==> config.mk <==
export PLATFORM = asap7
export DESIGN_NAME = lut_stream_sequencer
export DESIGN_NICKNAME = d
export VERILOG_FILES = /design/src/rtl/lut_stream_sequencer.sv
export SDC_FILE = /design/constraint.sdc
export NUM_CORES = 1
export LEC_CHECK = 0
export ABC_CLOCK_PERIOD_IN_PS = 260
export BUFFER_PORTS_ARGS = -buffer_cell BUFx3_ASAP7_75t_R
export CORE_ASPECT_RATIO = 1.1
export CORE_MARGIN = 1
export CORE_UTILIZATION = 54
export CORNER = BC
export DETAILED_ROUTE_END_ITERATION = 8
export GPL_TIMING_DRIVEN = 0
export PLACE_DENSITY = 0.82
export RECOVER_POWER = 25
export REMOVE_ABC_BUFFERS = 1
export SKIP_CTS_REPAIR_TIMING = 1
export SYNTH_ARGS = -nofsm -noshare
export SYNTH_HDL_FRONTEND = slang
export SYNTH_SLANG_ARGS = --single-unit
==> constraint.sdc <==
# times in ps, capacitances in fF
create_clock -name clk -period 260 [get_ports clk]
set_clock_uncertainty 20 [all_clocks]
set_input_delay 52 -clock clk [delete_from_list [all_inputs] [get_ports clk]]
set_output_delay 52 -clock clk [all_outputs]
set_load 1 [all_outputs]
==> src/rtl/lut_stream_sequencer.sv <==
// Streams a length-prefixed string from a LUT slot one byte at a time over valid/ready.
// First byte 5 cycles after start, 3 cycles per byte after that; out_data holds while out_ready is low.
module lut_stream_sequencer #(
    parameter int SLOT_W = 4,
    parameter int SEL_W  = 4,
    parameter int DATA_W = 8
) (
    input  logic                    clk,
    input  logic                    rst_n,
    input  logic                    ena,
    input  logic                    start,
    input  logic [SEL_W-1:0]        sel,
    input  logic                    abort,
    output logic [SEL_W+SLOT_W-1:0] lut_addr,
    input  logic [DATA_W-1:0]       lut_data,
    output logic [DATA_W-1:0]       out_data,
    output logic                    out_valid,
    input  logic                    out_ready,
    output logic                    busy,
    output logic                    done,
    output logic [7:0]              chars_remaining,
    output logic [3:0]              which_state
);
    localparam int AW = SEL_W + SLOT_W;
    localparam logic [DATA_W-1:0] MAX_LEN = DATA_W'((1 << SLOT_W) - 1);
    localparam logic [SLOT_W-1:0] IDX_MAX = '1;

    localparam logic [3:0] S_IDLE     = 4'd0;
    localparam logic [3:0] S_LEN_REQ  = 4'd1;
    localparam logic [3:0] S_LEN_WAIT = 4'd2;
    localparam logic [3:0] S_CHR_REQ  = 4'd3;
    localparam logic [3:0] S_CHR_WAIT = 4'd4;
    localparam logic [3:0] S_EMIT     = 4'd5;
    localparam logic [3:0] S_DONE     = 4'd6;

    logic [3:0]        state_q, state_d;
    logic [AW-1:0]     addr_q, addr_d;
    logic [DATA_W-1:0] out_data_q, out_data_d;
    logic              out_valid_q, out_valid_d;
    logic              done_q, done_d;
    logic [7:0]        rem_q, rem_d;
    logic [DATA_W-1:0] len_clamped;

    // Headers longer than a slot can hold are clamped so the address stays inside the slot.
    assign len_clamped = (lut_data > MAX_LEN) ? MAX_LEN : lut_data;

    always_comb begin
        state_d     = state_q;
        addr_d      = addr_q;
        out_data_d  = out_data_q;
        out_valid_d = out_valid_q;
        rem_d       = rem_q;
        done_d      = ena ? 1'b0 : done_q;
        if (ena) begin
            case (state_q)
                S_IDLE: begin
                    if (start) begin
                        addr_d  = {sel, {SLOT_W{1'b0}}};
                        state_d = S_LEN_REQ;
                    end
                end
                S_LEN_REQ:  state_d = S_LEN_WAIT;
                S_LEN_WAIT: begin
                    rem_d = 8'(len_clamped);
                    if (len_clamped == '0) begin
                        state_d = S_DONE;
                        done_d  = 1'b1;
                    end else begin
                        addr_d  = {addr_q[AW-1:SLOT_W], SLOT_W'(1)};
                        state_d = S_CHR_REQ;
                    end
                end
                S_CHR_REQ:  state_d = S_CHR_WAIT;
                S_CHR_WAIT: begin
                    out_data_d  = lut_data;
                    out_valid_d = 1'b1;
                    state_d     = S_EMIT;
                end
                S_EMIT: begin
                    if (out_valid_q && out_ready) begin
                        out_valid_d = 1'b0;
                        rem_d       = rem_q - 8'd1;
                        if (rem_q == 8'd1) begin
                            state_d = S_DONE;
                            done_d  = 1'b1;
                        end else begin
                            if (addr_q[SLOT_W-1:0] != IDX_MAX) begin
                                addr_d = addr_q + AW'(1);
                            end
                            state_d = S_CHR_REQ;
                        end
                    end
                end
                S_DONE:  state_d = S_IDLE;
                default: state_d = S_IDLE;
            endcase
            // Abort wins over a same-cycle handshake: the byte is treated as not accepted.
            if (abort && state_q != S_IDLE) begin
                state_d     = S_IDLE;
                out_valid_d = 1'b0;
                rem_d       = 8'd0;
                done_d      = 1'b0;
                addr_d      = addr_q;
            end
        end
    end

    always_ff @(posedge clk or negedge rst_n) begin
        if (!rst_n) begin
            state_q     <= S_IDLE;
            addr_q      <= '0;
            out_data_q  <= '0;
            out_valid_q <= 1'b0;
            done_q      <= 1'b0;
            rem_q       <= 8'd0;
        end else begin
            state_q     <= state_d;
            addr_q      <= addr_d;
            out_data_q  <= out_data_d;
            out_valid_q <= out_valid_d;
            done_q      <= done_d;
            rem_q       <= rem_d;
        end
    end

    assign lut_addr        = addr_q;
    assign out_data        = out_data_q;
    assign out_valid       = out_valid_q;
    assign done            = done_q;
    assign chars_remaining = rem_q;
    assign which_state     = state_q;
    assign busy            = (state_q != S_IDLE);

endmodule

* After elaboration in Yosys (flattened, before gate mapping)
Index checks and enable logic that the tools add are counted.
Widths: inputs -> output; s select.
** Word-level totals
- Bits in registers :: 30
- Bits of input ports :: 18
- Output and inout port bits :: 31
- Logic and storage cells :: 67
** Cells by class
- Add/sub/neg operators :: 2
- $lt $le $gt $ge :: 1
- Equal/unequal tests :: 14
- Multiplexer cells :: 26
- Bitwise gates (word level) :: 2
- Reduce and logical (&&, ||, !) cells :: 15
** Operators with widths (count)
- $mux 8 :: 7
- $pmux 4 s6 :: 1
- $pmux 8 s3 :: 1
- $mux 4 :: 4
- $pmux 8 s2 :: 1
- $reduce_and 8->1 :: 2
- $ne 2x2->1 const B :: 5
- $reduce_and 3->1 :: 3
- $reduce_bool 3->1 :: 3
- $add 8x1->8 const B :: 1
- $eq 4x2->1 const B :: 2
- $eq 4x3->1 const B :: 2
- $eq 8x1->1 const B :: 1
- $gt 8x4->1 const B :: 1
- $logic_not 8->1 :: 1
- $mux 1 :: 8
- $sub 8x1->8 const B :: 1
- $mux 3 :: 2
- $ne 3x3->1 const B :: 2
- $eq 4x1->1 const B :: 1
- $logic_not 4->1 :: 1
- $ne 4x4->1 const B :: 1
- $pmux 1 s2 :: 2
- $reduce_bool 4->1 :: 1
- 4 further kinds :: 6

* Logic depth before layout (Yosys ltp)
Gate-level depths: netlist of run 1.
- Word-level depth :: 7
- Depth in mapped cells :: 7
- Gate-level depth less buffers :: 6

* Worst setup path before layout of run 1
OpenSTA, ideal clock, no wires.
- Kind :: reg2reg
- Start point :: register rem_q[3], in the netlist chars_remaining[3]
- End point :: register addr_q[3], in the netlist lut_addr[3]
- Setup time :: 15.2 ps
- Arrival time :: 187.5 ps
- Required time :: 224.8 ps
- Setup slack :: 37.2 ps
- Stages on the path, launching flop included :: 7
- Path buffers :: 0
- Period minus slack after synthesis :: 222.8 ps
- Cell sequence :: DFFASRHQNx1 > AND4x1 > AND5x1 > OA21x2 > OR4x1 > OR4x1 > AOI21x1
** Between the ends
- Cells in the longest elaborated chain, start to end :: 3
** RTL lines
- start, declared :: line 41 : logic [7:0] rem_q, rem_d;
- start signal, assigned :: line 122 : rem_q <= rem_d;
- $eq 8x1->1 :: line 83 : if (rem_q == 8'd1) begin
- $ne 2x2->1 (no source line)
- $reduce_and 8->1 (no source line)
- end signal, assigned :: line 118 : addr_q <= addr_d;
- end, declared :: line 37 : logic [AW-1:0] addr_q, addr_d;
Every way passes these cells.
A chain may end at the register's enable or synchronous reset.

* Worst setup path in the final report of run 1
- Start point :: register state_q[2], in the netlist which_state[2]
- End point :: register addr_q[3], in the netlist lut_addr[3]
** Between the ends
- Cells in the longest elaborated chain, start to end :: 4
- Elaborated cells between the ends (all ways) :: 14
- Classes of those cells :: eq/ne: 7; mux: 1; bitwise: 1; reduce/logical: 5
** RTL lines
- start, declared :: line 36 : logic [3:0] state_q, state_d;
- start signal, assigned :: line 117 : state_q <= state_d;
- branches (longest 4 deep; another with $reduce_and 8->1)
Several ways; the timed one is not identified.

==> results.ini, run 1 <==
[outcome]
outcome=finished, final reports clean

[detailed_routing]
totalWireLength_um=503
final_antenna_net_count=0
dr_wl_m3_um=234
wl_m4_um=48
viasPerCell=6.27
vias=2062
drt_first_pass_iters=3
drc=0
routedWlPerCell_um=1.53
wl_m2_um=193
drt_iter0_markers=22

[logic_synthesis]
ys_seq_area_share_pct=41.4
synth_xor_area_share_pct=1.21
synth.distinct_cells=37
synth.avg_cell_area_um2=0.133
synth_simple_gate_area_share_pct=19.9
syn-instance-count=199
synth_area_leader_cell=DFFASRHQNx1
yosys-top-cells-area=DFFASRHQNx1 41%, AO21x1 6.6%, INVx1 6.3%
synth_fa_ha_area_share_pct=0
netlist_area_um2=26.5
yosysWarnings=1
ys_seq_elements=29
synth_compound_area_share_pct=27.4
synth_comb_area_leader=compound AO/OA/AOI/OAI gates
synth_top_area_share_pct=41.4

[sta]
setup_viol=0
finalHoldViolations=0
worst_pin_slew_ps=95.5
tns_ps=0
max_freq_mhz=4000
rsz0062_at_grt=false
fin_crit_ps=250
slew_headroom_pct=70.2
slew_violations=0
finalCritPeriodShare_pct=96.2

[placement]
globalplace.congestion=0.534
place.port_buffers=47
dp.cells=319
dp_hpwl_um=397
place_area_um2=32.7

[power]
vdd_drop_max_uv=5280
power_density_nw_per_um2=26600
leakagePower_uw=0.0171

[min_path]
min_delay_worst_endpoint=out_valid
hold_depth=2
min_path_type=in -> reg
hp-start=abort

[cts]
clkTransAtPathRegs_ps=18
numCtsBuffers=5
insertion_delay_ps=36
cts_tree=built
cts_buffer_depth=2
clockRootBuffer=BUFx2
cts.sinks=29
cts_max_level=2

[setup_path]
worstReg2RegStart=which_state[2]
cp.required_ps=262
path_cells=NOR2x2, AND2x4, OA21x2, OR4x1, OR4x1, AOI21x1
slowest_delay_ps=70
worstSetupEndpointType=flip-flop
r2r_end=lut_addr[3]
r2r_setup_slack_ps=10
crit_buf_inv=0
path_class=reg -> reg
crit_top_cell=OR4x1
reg2reg_depth=6
critPathMaxFanout=9
crit_path_top_delay_cell=DFFASRHQNx1
cpLargestDelayFamily=simple AND/OR/NAND/NOR gates
worstSetupStartpointType=flip-flop
critPathArrivalTime_ps=252

[finish]
multi_input_area_um2=12.9
finalNonFillerCells=329
fin_area_um2=33.6
drive_gt1_share_pct=36.1
num-fill-cells=254
register_area_um2=11.0
syn2layout_area_growth_pct=26.6
nNetsFinal=295
antennaDiodeCount=0

[global_routing]
grt_pass1_vias=1905
grt_start_max_net_pins=30
grt_pass1_wl_um=831
grtUsageTotal_pct=7.90
grt_overflow=0

[die]
die_y_um=9.35
start_util_pct=56.9
die_w_um=8.68
die-area_um2=81.2
ioPinCount=49
core-area_um2=46.6
rows=26

[job]
max_cap_violations=0

[worst max-delay path by stage]
stage                              start                 end  slack (ps)  cells past startpoint
after floorplan           which_state[1]         lut_addr[3]          25                      5
after global placement    which_state[1]  chars_remaining[4]           9                      6
after detailed placement  which_state[1]  chars_remaining[4]           6                      6
after CTS                 which_state[1]                busy           2                      3
after global routing      which_state[2]         lut_addr[3]           5                      6
final                     which_state[2]         lut_addr[3]          10                      6
[through the flow]
step / total power [uW] / util [%] / setup slack, ps / hold slack [ps]
final: 893 / 72.1 / 9.90 / 1.59
after global routing: 926 / 72.1 / 5.04 / 0.661
after CTS: 888 / 71.4 / 1.52 / 0.996
after detailed placement: 789 / 70.1 / 6.36 / 18.7
after global placement: 784 / 70.1 / 8.87 / 18.4
after floorplan: 641 / - / 24.9 / 15.1
[cells in the mapped netlist (all sizes together)]
cell type  number
OA211           1
AOI211          3
OA31            1
OR2             1
AO32            4
OR3             4
OA22            4
TIELO           1
NOR2            5
OR5             3
AOI22           1
AND5            2
AO221           2
AND2           15
AOI21           3
INV            42
OA21           12
OR4             6
AO21           20
AO22            3
XNOR2           2
OAI22           5
DFFASRHQN      29
OAI21           4
AND3            7
TIEHI           1
NAND2           6
AND4            4
BUF             7
NAND3           1
[flip-flops by register name, indices dropped and copies added (netlist names)]
name / flops
chars_remaining: 8
which_state: 3
lut_addr: 8
out_valid: 1
done: 1
out_data: 8
[power breakdown]
| group | internal, uW | switching, uW | total [uW] |
|---|---|---|---|
| clock | 47.9 | 52.7 | 101 |
| combinational | 264 | 231 | 495 |
| sequential | 227 | 70.3 | 297 |
[area by class of cell]
class,count,share of cell area [%]
multi-input combinational,119,38.3
timing repair buffer,50,13.1
inverter,42,5.64
clock buffer,7,1.82
sequential,29,32.7
tap,52,4.51
tie,30,3.90
[cells by family (layout without fill, tap and decap cells)]
logic type | Yosys count | after routing
other | 2 | 30
AOI/OAI and AO/OA | 63 | 63
and+or+nand+nor | 54 | 54
buffers and inverters | 49 | 99
DFF | 29 | 29
xor gates and xnor gates | 2 | 2
[cells in the final DEF, fill, tap and decap left out, types with 2 or more instances in the layout]
cell and count:
INVx2 4, AND3x1 7, BUFx3 48, AND4x1 4
XNOR2x2 2, AOI21x1 3, OAI22x1 5, AND5x1 2
AO221x1 2, OA22x2 4, AO22x1 3, AND2x2 14
INVx1 38, AOI211x1 3, TIEHIx1 29, OAI21x1 4
OA21x2 12, AO32x1 4, DFFASRHQNx1 29, OR5x1 3
NAND2x1 5, OR3x1 3, AO21x1 20, OR4x1 6
BUFx2 7, NOR2x1 4
[worst reg2reg max path: stages, from the launching register on]
cell and delay, ps:
DFFASRHQNx1 70, NOR2x2 27, AND2x4 25, OA21x2 16, OR4x1 39, OR4x1 31
AOI21x1 9
[metal layers]
layer  vias up  track usage [%]  part of all wire (%)
M1         810                -                     -
M2        1074             18.0                    38
M3         147             15.0                    47
M4          31             2.57                   9.5
M5           0             3.28                   5.4
M6           0                0                     0
M7           -                0                     0
Power figures use the tool's default switching activity.
==> run 2: changes to the inputs <==
- ABC_CLOCK_PERIOD_IN_PS: 260 -> 230
- CORE_UTILIZATION: 54 -> 49
- PLACE_DENSITY: 0.82 -> 0.77
- clock period: 260 -> 230 ps (I/O delays scaled with it)
==> run 2 against run 1 <==
  * Critical path depth did not move
  * Critical path type unchanged
  * Clock power rose by 58%
  * Highest routed layer unchanged
  * Via count rose by 8.0%
  * Combinational power rose by 31%
  * Sequential cell count did not move
==> results.ini, run 2 (synthesis gave the netlist of run 1 again) <==
[sta]
worst_pin_slew_ps=93.2  ; -2.26 ps
finalHoldViolations=0  ; unchanged
finalCritPeriodShare_pct=99.4  ; +3.2 points
fin_crit_ps=229  ; -21.5 ps
slew_headroom_pct=70.9  ; +0.71 points
tns_ps=0  ; unchanged
slew_violations=0  ; unchanged
max_freq_mhz=4380  ; +9.4%
setup_viol=0  ; unchanged
finalWorstSetupSlack_ps=1.44  ; -8.46 ps

[power]
power_density_nw_per_um2=31500  ; +19%
leakagePower_uw=0.0192  ; +12%
vdd_drop_max_uv=5640  ; +6.8%

[cts]
cts_buffer_depth=2  ; unchanged
clockRootBuffer=BUFx2
cts_tree=built
clkTransAtPathRegs_ps=21  ; +3 ps
cts_max_level=2  ; unchanged
numCtsBuffers=5  ; unchanged
cts.sinks=29  ; unchanged
insertion_delay_ps=37  ; about the same

[setup_path]
crit_buf_inv=0  ; unchanged
path_class=reg -> reg
path_cells=AND4x1, AND5x1, OA21x2, OR3x2, OR5x1, NAND3x1
slowest_delay_ps=51  ; -19 ps
cp.required_ps=233  ; -28 ps
worstSetupEndpointType=flip-flop
critPathArrivalTime_ps=232  ; -20 ps
cpLargestDelayFamily=simple AND/OR/NAND/NOR gates
crit_path_top_delay_cell=DFFASRHQNx1
worstSetupStartpointType=flip-flop
critPathMaxFanout=5  ; -4

[placement]
place.port_buffers=47  ; unchanged
place_area_um2=32.8  ; +0.36%
dp_hpwl_um=407  ; +2.6%
dp.cells=323  ; +1.3%
dpl_worst_slack_ps=-22.3  ; -28.6 ps
globalplace.congestion=0.510  ; -4.6%

[finish]
finalNonFillerCells=349  ; +6.1%
drive_gt1_share_pct=41.0  ; +4.9 points
antennaDiodeCount=0  ; unchanged
post-route-util_pct=67.4  ; -4.7 points
register_area_um2=11.0  ; unchanged
num-fill-cells=287  ; +13%
layout_commonest_cell=BUFx3
final_cell_mix=59 x BUFx3, 37 x INVx1, 29 x DFFASRHQNx1, 29 x TIEHIx1, 20 x AO21x1
syn2layout_area_growth_pct=33.8
nNetsFinal=310  ; +5.1%
multi_input_area_um2=13.0  ; +1.1%
fin_area_um2=35.5  ; +5.6%

[die]
start_util_pct=50.4  ; -6.5 points
rows=28  ; +7.7%
die-area_um2=87.6  ; +7.9%
die_y_um=9.72  ; +3.9%
die_w_um=9.02  ; +3.8%
core-area_um2=52.7  ; +13%
ioPinCount=49  ; unchanged

[global_routing]
grtUsageTotal_pct=7.75  ; -0.14 points
grt_overflow=0  ; unchanged
grt_pass1_vias=1989  ; +4.4%
grt_start_max_net_pins=30  ; unchanged
grt_pass1_wl_um=877  ; +5.5%

[outcome]
outcome=finished, final reports clean

[job]
max_cap_violations=0  ; unchanged

[detailed_routing]
drt_iter0_markers=42  ; +91%
dr_wl_m3_um=268  ; +15%
wl_m4_um=57  ; +19%
totalWireLength_um=554  ; +10%
vias=2226  ; +8.0%
viasPerCell=6.38  ; +1.8%
routedWlPerCell_um=1.59  ; +3.8%
wl_m2_um=203  ; +5.2%
final_antenna_net_count=0  ; unchanged
drc=0  ; unchanged
drt_first_pass_iters=2  ; -1

[min_path]
min_path_type=in -> reg

==> run 2: path summary, 6_finish.rpt <==
| check | cells after the start | from | slack (ps) | endpoint |
|---|---|---|---|---|
| max | 6 | chars_remaining[3] | 1 | lut_addr[2] |
| min | 3 | abort | 6 | out_valid |
| max reg2reg | 6 | chars_remaining[3] | 1 | lut_addr[2] |
| min reg2reg | 1 | done | 18 | done |
| max in group asynchronous | 2 | rst_n | 157 | lut_addr[3] |
| min in group asynchronous | 2 | rst_n | 13 | out_data[3] |
==> run 2: worst register-to-register path, stage delays in order, from the launching register on <==
cell	delay, ps
DFFASRHQNx1	51
AND4x1	18
AND5x1	26
OA21x2	22
OR3x2	32
OR5x1	37
NAND3x1	10
==> run 2: through the flow <==
stage               total power (uW)  hold WS (ps)
global placement                 887          18.5
global route                    1160          4.42
CTS                             1050         -5.90
floorplan                        725          9.10
detailed placement               891          18.8
finish                          1120          6.10
==> run 2: area by class of cell <==
| cell class | count | area share, % |
|---|---|---|
| repair buffers | 65 | 16.2 |
| clock buffers | 8 | 2.55 |
| flip-flops and latches | 29 | 31.0 |
| inverters | 42 | 5.38 |
| multi-input cells | 119 | 36.6 |
| tie cells | 30 | 3.70 |
| well taps | 56 | 4.60 |
==> run 2: power by group <==
group / total, uW / switching (uW) / internal (uW)
Sequential: 313 / 56.5 / 256
Clock: 160 / 66.7 / 93.0
Combinational: 647 / 304 / 343
Total: 1120 / 428 / 692
==> run 2: per-layer routing <==
| metal | part of all wire, % | track usage (%) | up-vias |
|---|---|---|---|
| M3 | 48 | 14.5 | 152 |
| M6 | 0 | 0 | 0 |
| M4 | 10 | 2.80 | 31 |
| M7 | 0 | 0 | - |
| M1 | - | - | 841 |
| M5 | 4.5 | 3.29 | 0 |
| M2 | 37 | 17.7 | 1202 |
==> run 3: changes to the inputs <==
- ABC_AREA: not set -> 1
- CORE_UTILIZATION: 49 -> 51
- PLACE_DENSITY: 0.77 -> 0.79
==> run 3 against run 2 <==
  * Combinational power rose by 26%
  * Synthesized cell count is 25% higher
  * Sequential cell count unchanged
  * Critical endpoint is now lut_addr[0]
  * Sequential share of layout area fell by 4.1 points
  * Global-route usage is 0.37 points lower
  * Clock-buffer cell count stayed put
  * Design area increased by 15%
  * Hold slack got worse by 4.6 ps
  * Non-clock buffer count rose by 7
  * Maximum frequency rose by 1.4%
  * First-iteration DRC count fell by 52%
  * Via count increased by 6.0%
==> results.ini, run 3 <==
[detailed_routing]
final_antenna_net_count=0  ; unchanged
drc=0  ; unchanged
drt_first_pass_iters=3  ; +1
vias=2360  ; +6.0%
routedWlPerCell_um=1.40  ; -12%
wl_m4_um=53  ; -7.0%
drt_iter0_markers=20  ; -52%
totalWireLength_um=573  ; +3.4%
wl_m2_um=215  ; +5.9%
viasPerCell=5.77  ; -9.5%
dr_wl_m3_um=281  ; +4.9%

[cts]
insertion_delay_ps=38  ; about the same
numCtsBuffers=5  ; unchanged
cts_buffer_depth=2  ; unchanged
cts_tree=built
clockRootBuffer=BUFx2
cts.sinks=29  ; unchanged
clkTransAtPathRegs_ps=21  ; about the same
cts_max_level=2  ; unchanged

[die]
die-area_um2=97.0  ; +11%
die_y_um=10.2  ; +5.2%
rows=30  ; +7.1%
start_util_pct=52.0  ; +1.6 points
ioPinCount=49  ; unchanged
core-area_um2=60.4  ; +15%
die_w_um=9.48  ; +5.1%

[finish]
final_cell_mix=63 x BUFx3, 43 x INVx1, 38 x OAI21x1
multi_input_area_um2=17.1  ; +32%
fin_area_um2=41.0  ; +15%
finalNonFillerCells=409  ; +17%
register_area_um2=11.0  ; unchanged
drive_gt1_share_pct=35.0  ; -6.0 points
layout_commonest_cell=BUFx3
antennaDiodeCount=0  ; unchanged
nNetsFinal=366  ; +18%
num-fill-cells=323  ; +13%
post-route-util_pct=67.9  ; +0.44 points
syn2layout_area_growth_pct=30.5

[setup_path]
r2r_setup_slack_ps=5  ; +3 ps
critPathArrivalTime_ps=229  ; -3 ps
crit_buf_inv=2  ; +2
worstSetupEndpointType=flip-flop
path_class=reg -> reg
cp.required_ps=233  ; about the same
critPathMaxFanout=6  ; +1
slowest_delay_ps=58  ; +7 ps
r2r_end=lut_addr[0]
reg2reg_depth=9  ; +3
worstSetupStartpointType=flip-flop
path_cells=BUFx3, NOR3x2, NAND2x2, NAND2x1, NOR2x2, NAND2x2, BUFx3, OAI21x1, OAI21x1
crit_path_top_delay_cell=DFFASRHQNx1
cpLargestDelayFamily=simple AND/OR/NAND/NOR gates
worstReg2RegStart=which_state[0]

[global_routing]
grt_overflow=0  ; unchanged
grt_pass1_vias=2186  ; +9.9%
grtUsageTotal_pct=7.39  ; -0.37 points
grt_start_max_net_pins=30  ; unchanged
grt_pass1_wl_um=921  ; +5.0%

[power]
leakagePower_uw=0.0228  ; +19%
power_density_nw_per_um2=31500  ; -0.14%
vdd_drop_max_uv=6570  ; +16%
total_power_uw=1290  ; +15%

[sta]
slew_violations=0  ; unchanged
max_freq_mhz=4440  ; +1.4%
finalCritPeriodShare_pct=98.0  ; -1.4 points
setup_viol=0  ; unchanged
slew_headroom_pct=69.6  ; -1.3 points
fin_crit_ps=225  ; -3.20 ps
worst_pin_slew_ps=97.2  ; +4.03 ps
finalHoldViolations=0  ; unchanged

[placement]
dp.cells=376  ; +16%
place_area_um2=37.5  ; +14%
place.port_buffers=47  ; unchanged
globalplace.congestion=0.538  ; +5.6%
dp_hpwl_um=440  ; +7.9%

[logic_synthesis]
synth_top_area_share_pct=35.0  ; -6.4 points
netlist_area_um2=31.4  ; +18%
synth.avg_cell_area_um2=0.127  ; -5.1%
yosys-top-cells-area=DFFASRHQNx1 35%, OAI21x1 14%, NAND2x1 7.0%
syn-instance-count=248  ; +25%
synthFlopType=DFFASRHQNx1
ys_seq_elements=29  ; unchanged
synth.top_cells.by_count=44 x INVx1, 38 x OAI21x1, 29 x DFFASRHQNx1
async_flop_share_pct=100  ; unchanged
yosysMostFrequentCell=INVx1
synth_area_leader_cell=DFFASRHQNx1
synth.distinct_cells=30  ; -19%
yosysWarnings=1  ; unchanged
ys_seq_area_share_pct=35.0  ; -6.4 points

[outcome]
outcome=finished, final reports clean

[min_path]
hold_depth=2  ; -1
min_path_type=in -> reg
min_delay_worst_endpoint=done
hp-start=ena

[job]
max_cap_violations=0  ; unchanged

==> run 3: layout make-up <==
class,count,area share (%)
well taps,60,4.27
clock buffers,8,2.31
flip-flops and latches,29,26.8
inverters,49,5.70
multi-input cells,161,41.8
repair buffers,72,15.9
tie cells,30,3.20
==> run 3: power breakdown <==
group	internal, uW	switching [uW]	total (uW)
registers	251	57.4	309
clock network	97.1	67.4	164
logic	370	446	817
==> run 3: worst register-to-register path, stage delays in order, from the launching register on <==
cell         delay [ps]
DFFASRHQNx1          58
BUFx3                24
NOR3x2               17
NAND2x2              10
NAND2x1              12
NOR2x2               15
NAND2x2              21
BUFx3                20
OAI21x1               9
OAI21x1               7
==> run 3: logic make-up (layout without fill, tap and decap cells) <==
family,after synthesis,count (layout),synth area share (%)
XOR/XNOR,4,4,2.04
flip-flops,29,29,35.0
AND/OR/NAND/NOR,82,82,26.1
buffers and inverters,56,129,10.6
other,2,30,0.279
AO/OA/AOI/OAI,75,75,26.0
==> run 3: how the worst max path moves through the flow <==
stage | startpoint | to | slack [ps] | cells after the start
final | which_state[0] | lut_addr[0] | 5 | 9
after global routing | which_state[0] | lut_addr[0] | -3 | 10
after CTS | which_state[2] | chars_remaining[6] | -77 | 6
after detailed placement | which_state[2] | chars_remaining[3] | -74 | 6
after global placement | which_state[2] | chars_remaining[6] | -73 | 6
after floorplan | which_state[2] | chars_remaining[0] | -53 | 6
==> run 3: per-layer routing <==
layer / up-vias / global-route usage, % / share of wire, %
M1: 954 / - / -
M2: 1256 / 16.1 / 38
M3: 118 / 14.4 / 49
M4: 32 / 3.38 / 9.2
M5: 0 / 2.34 / 4.0
M6: 0 / 0 / 0
M7: - / 0 / 0
==> run 3: through the flow <==
stage / hold WS, ps / TNS [ps] / setup slack (ps)
3_3_place_gp: 17.4 / -983 / -73.2
5_1_grt: -0.307 / -11.6 / -3.27
4_1_cts: -5.45 / -1097 / -77.4
2_1_floorplan: 9.10 / -631 / -52.8
6_report: 1.55 / 0 / 4.64
3_5_place_dp: 17.7 / -1009 / -74.0
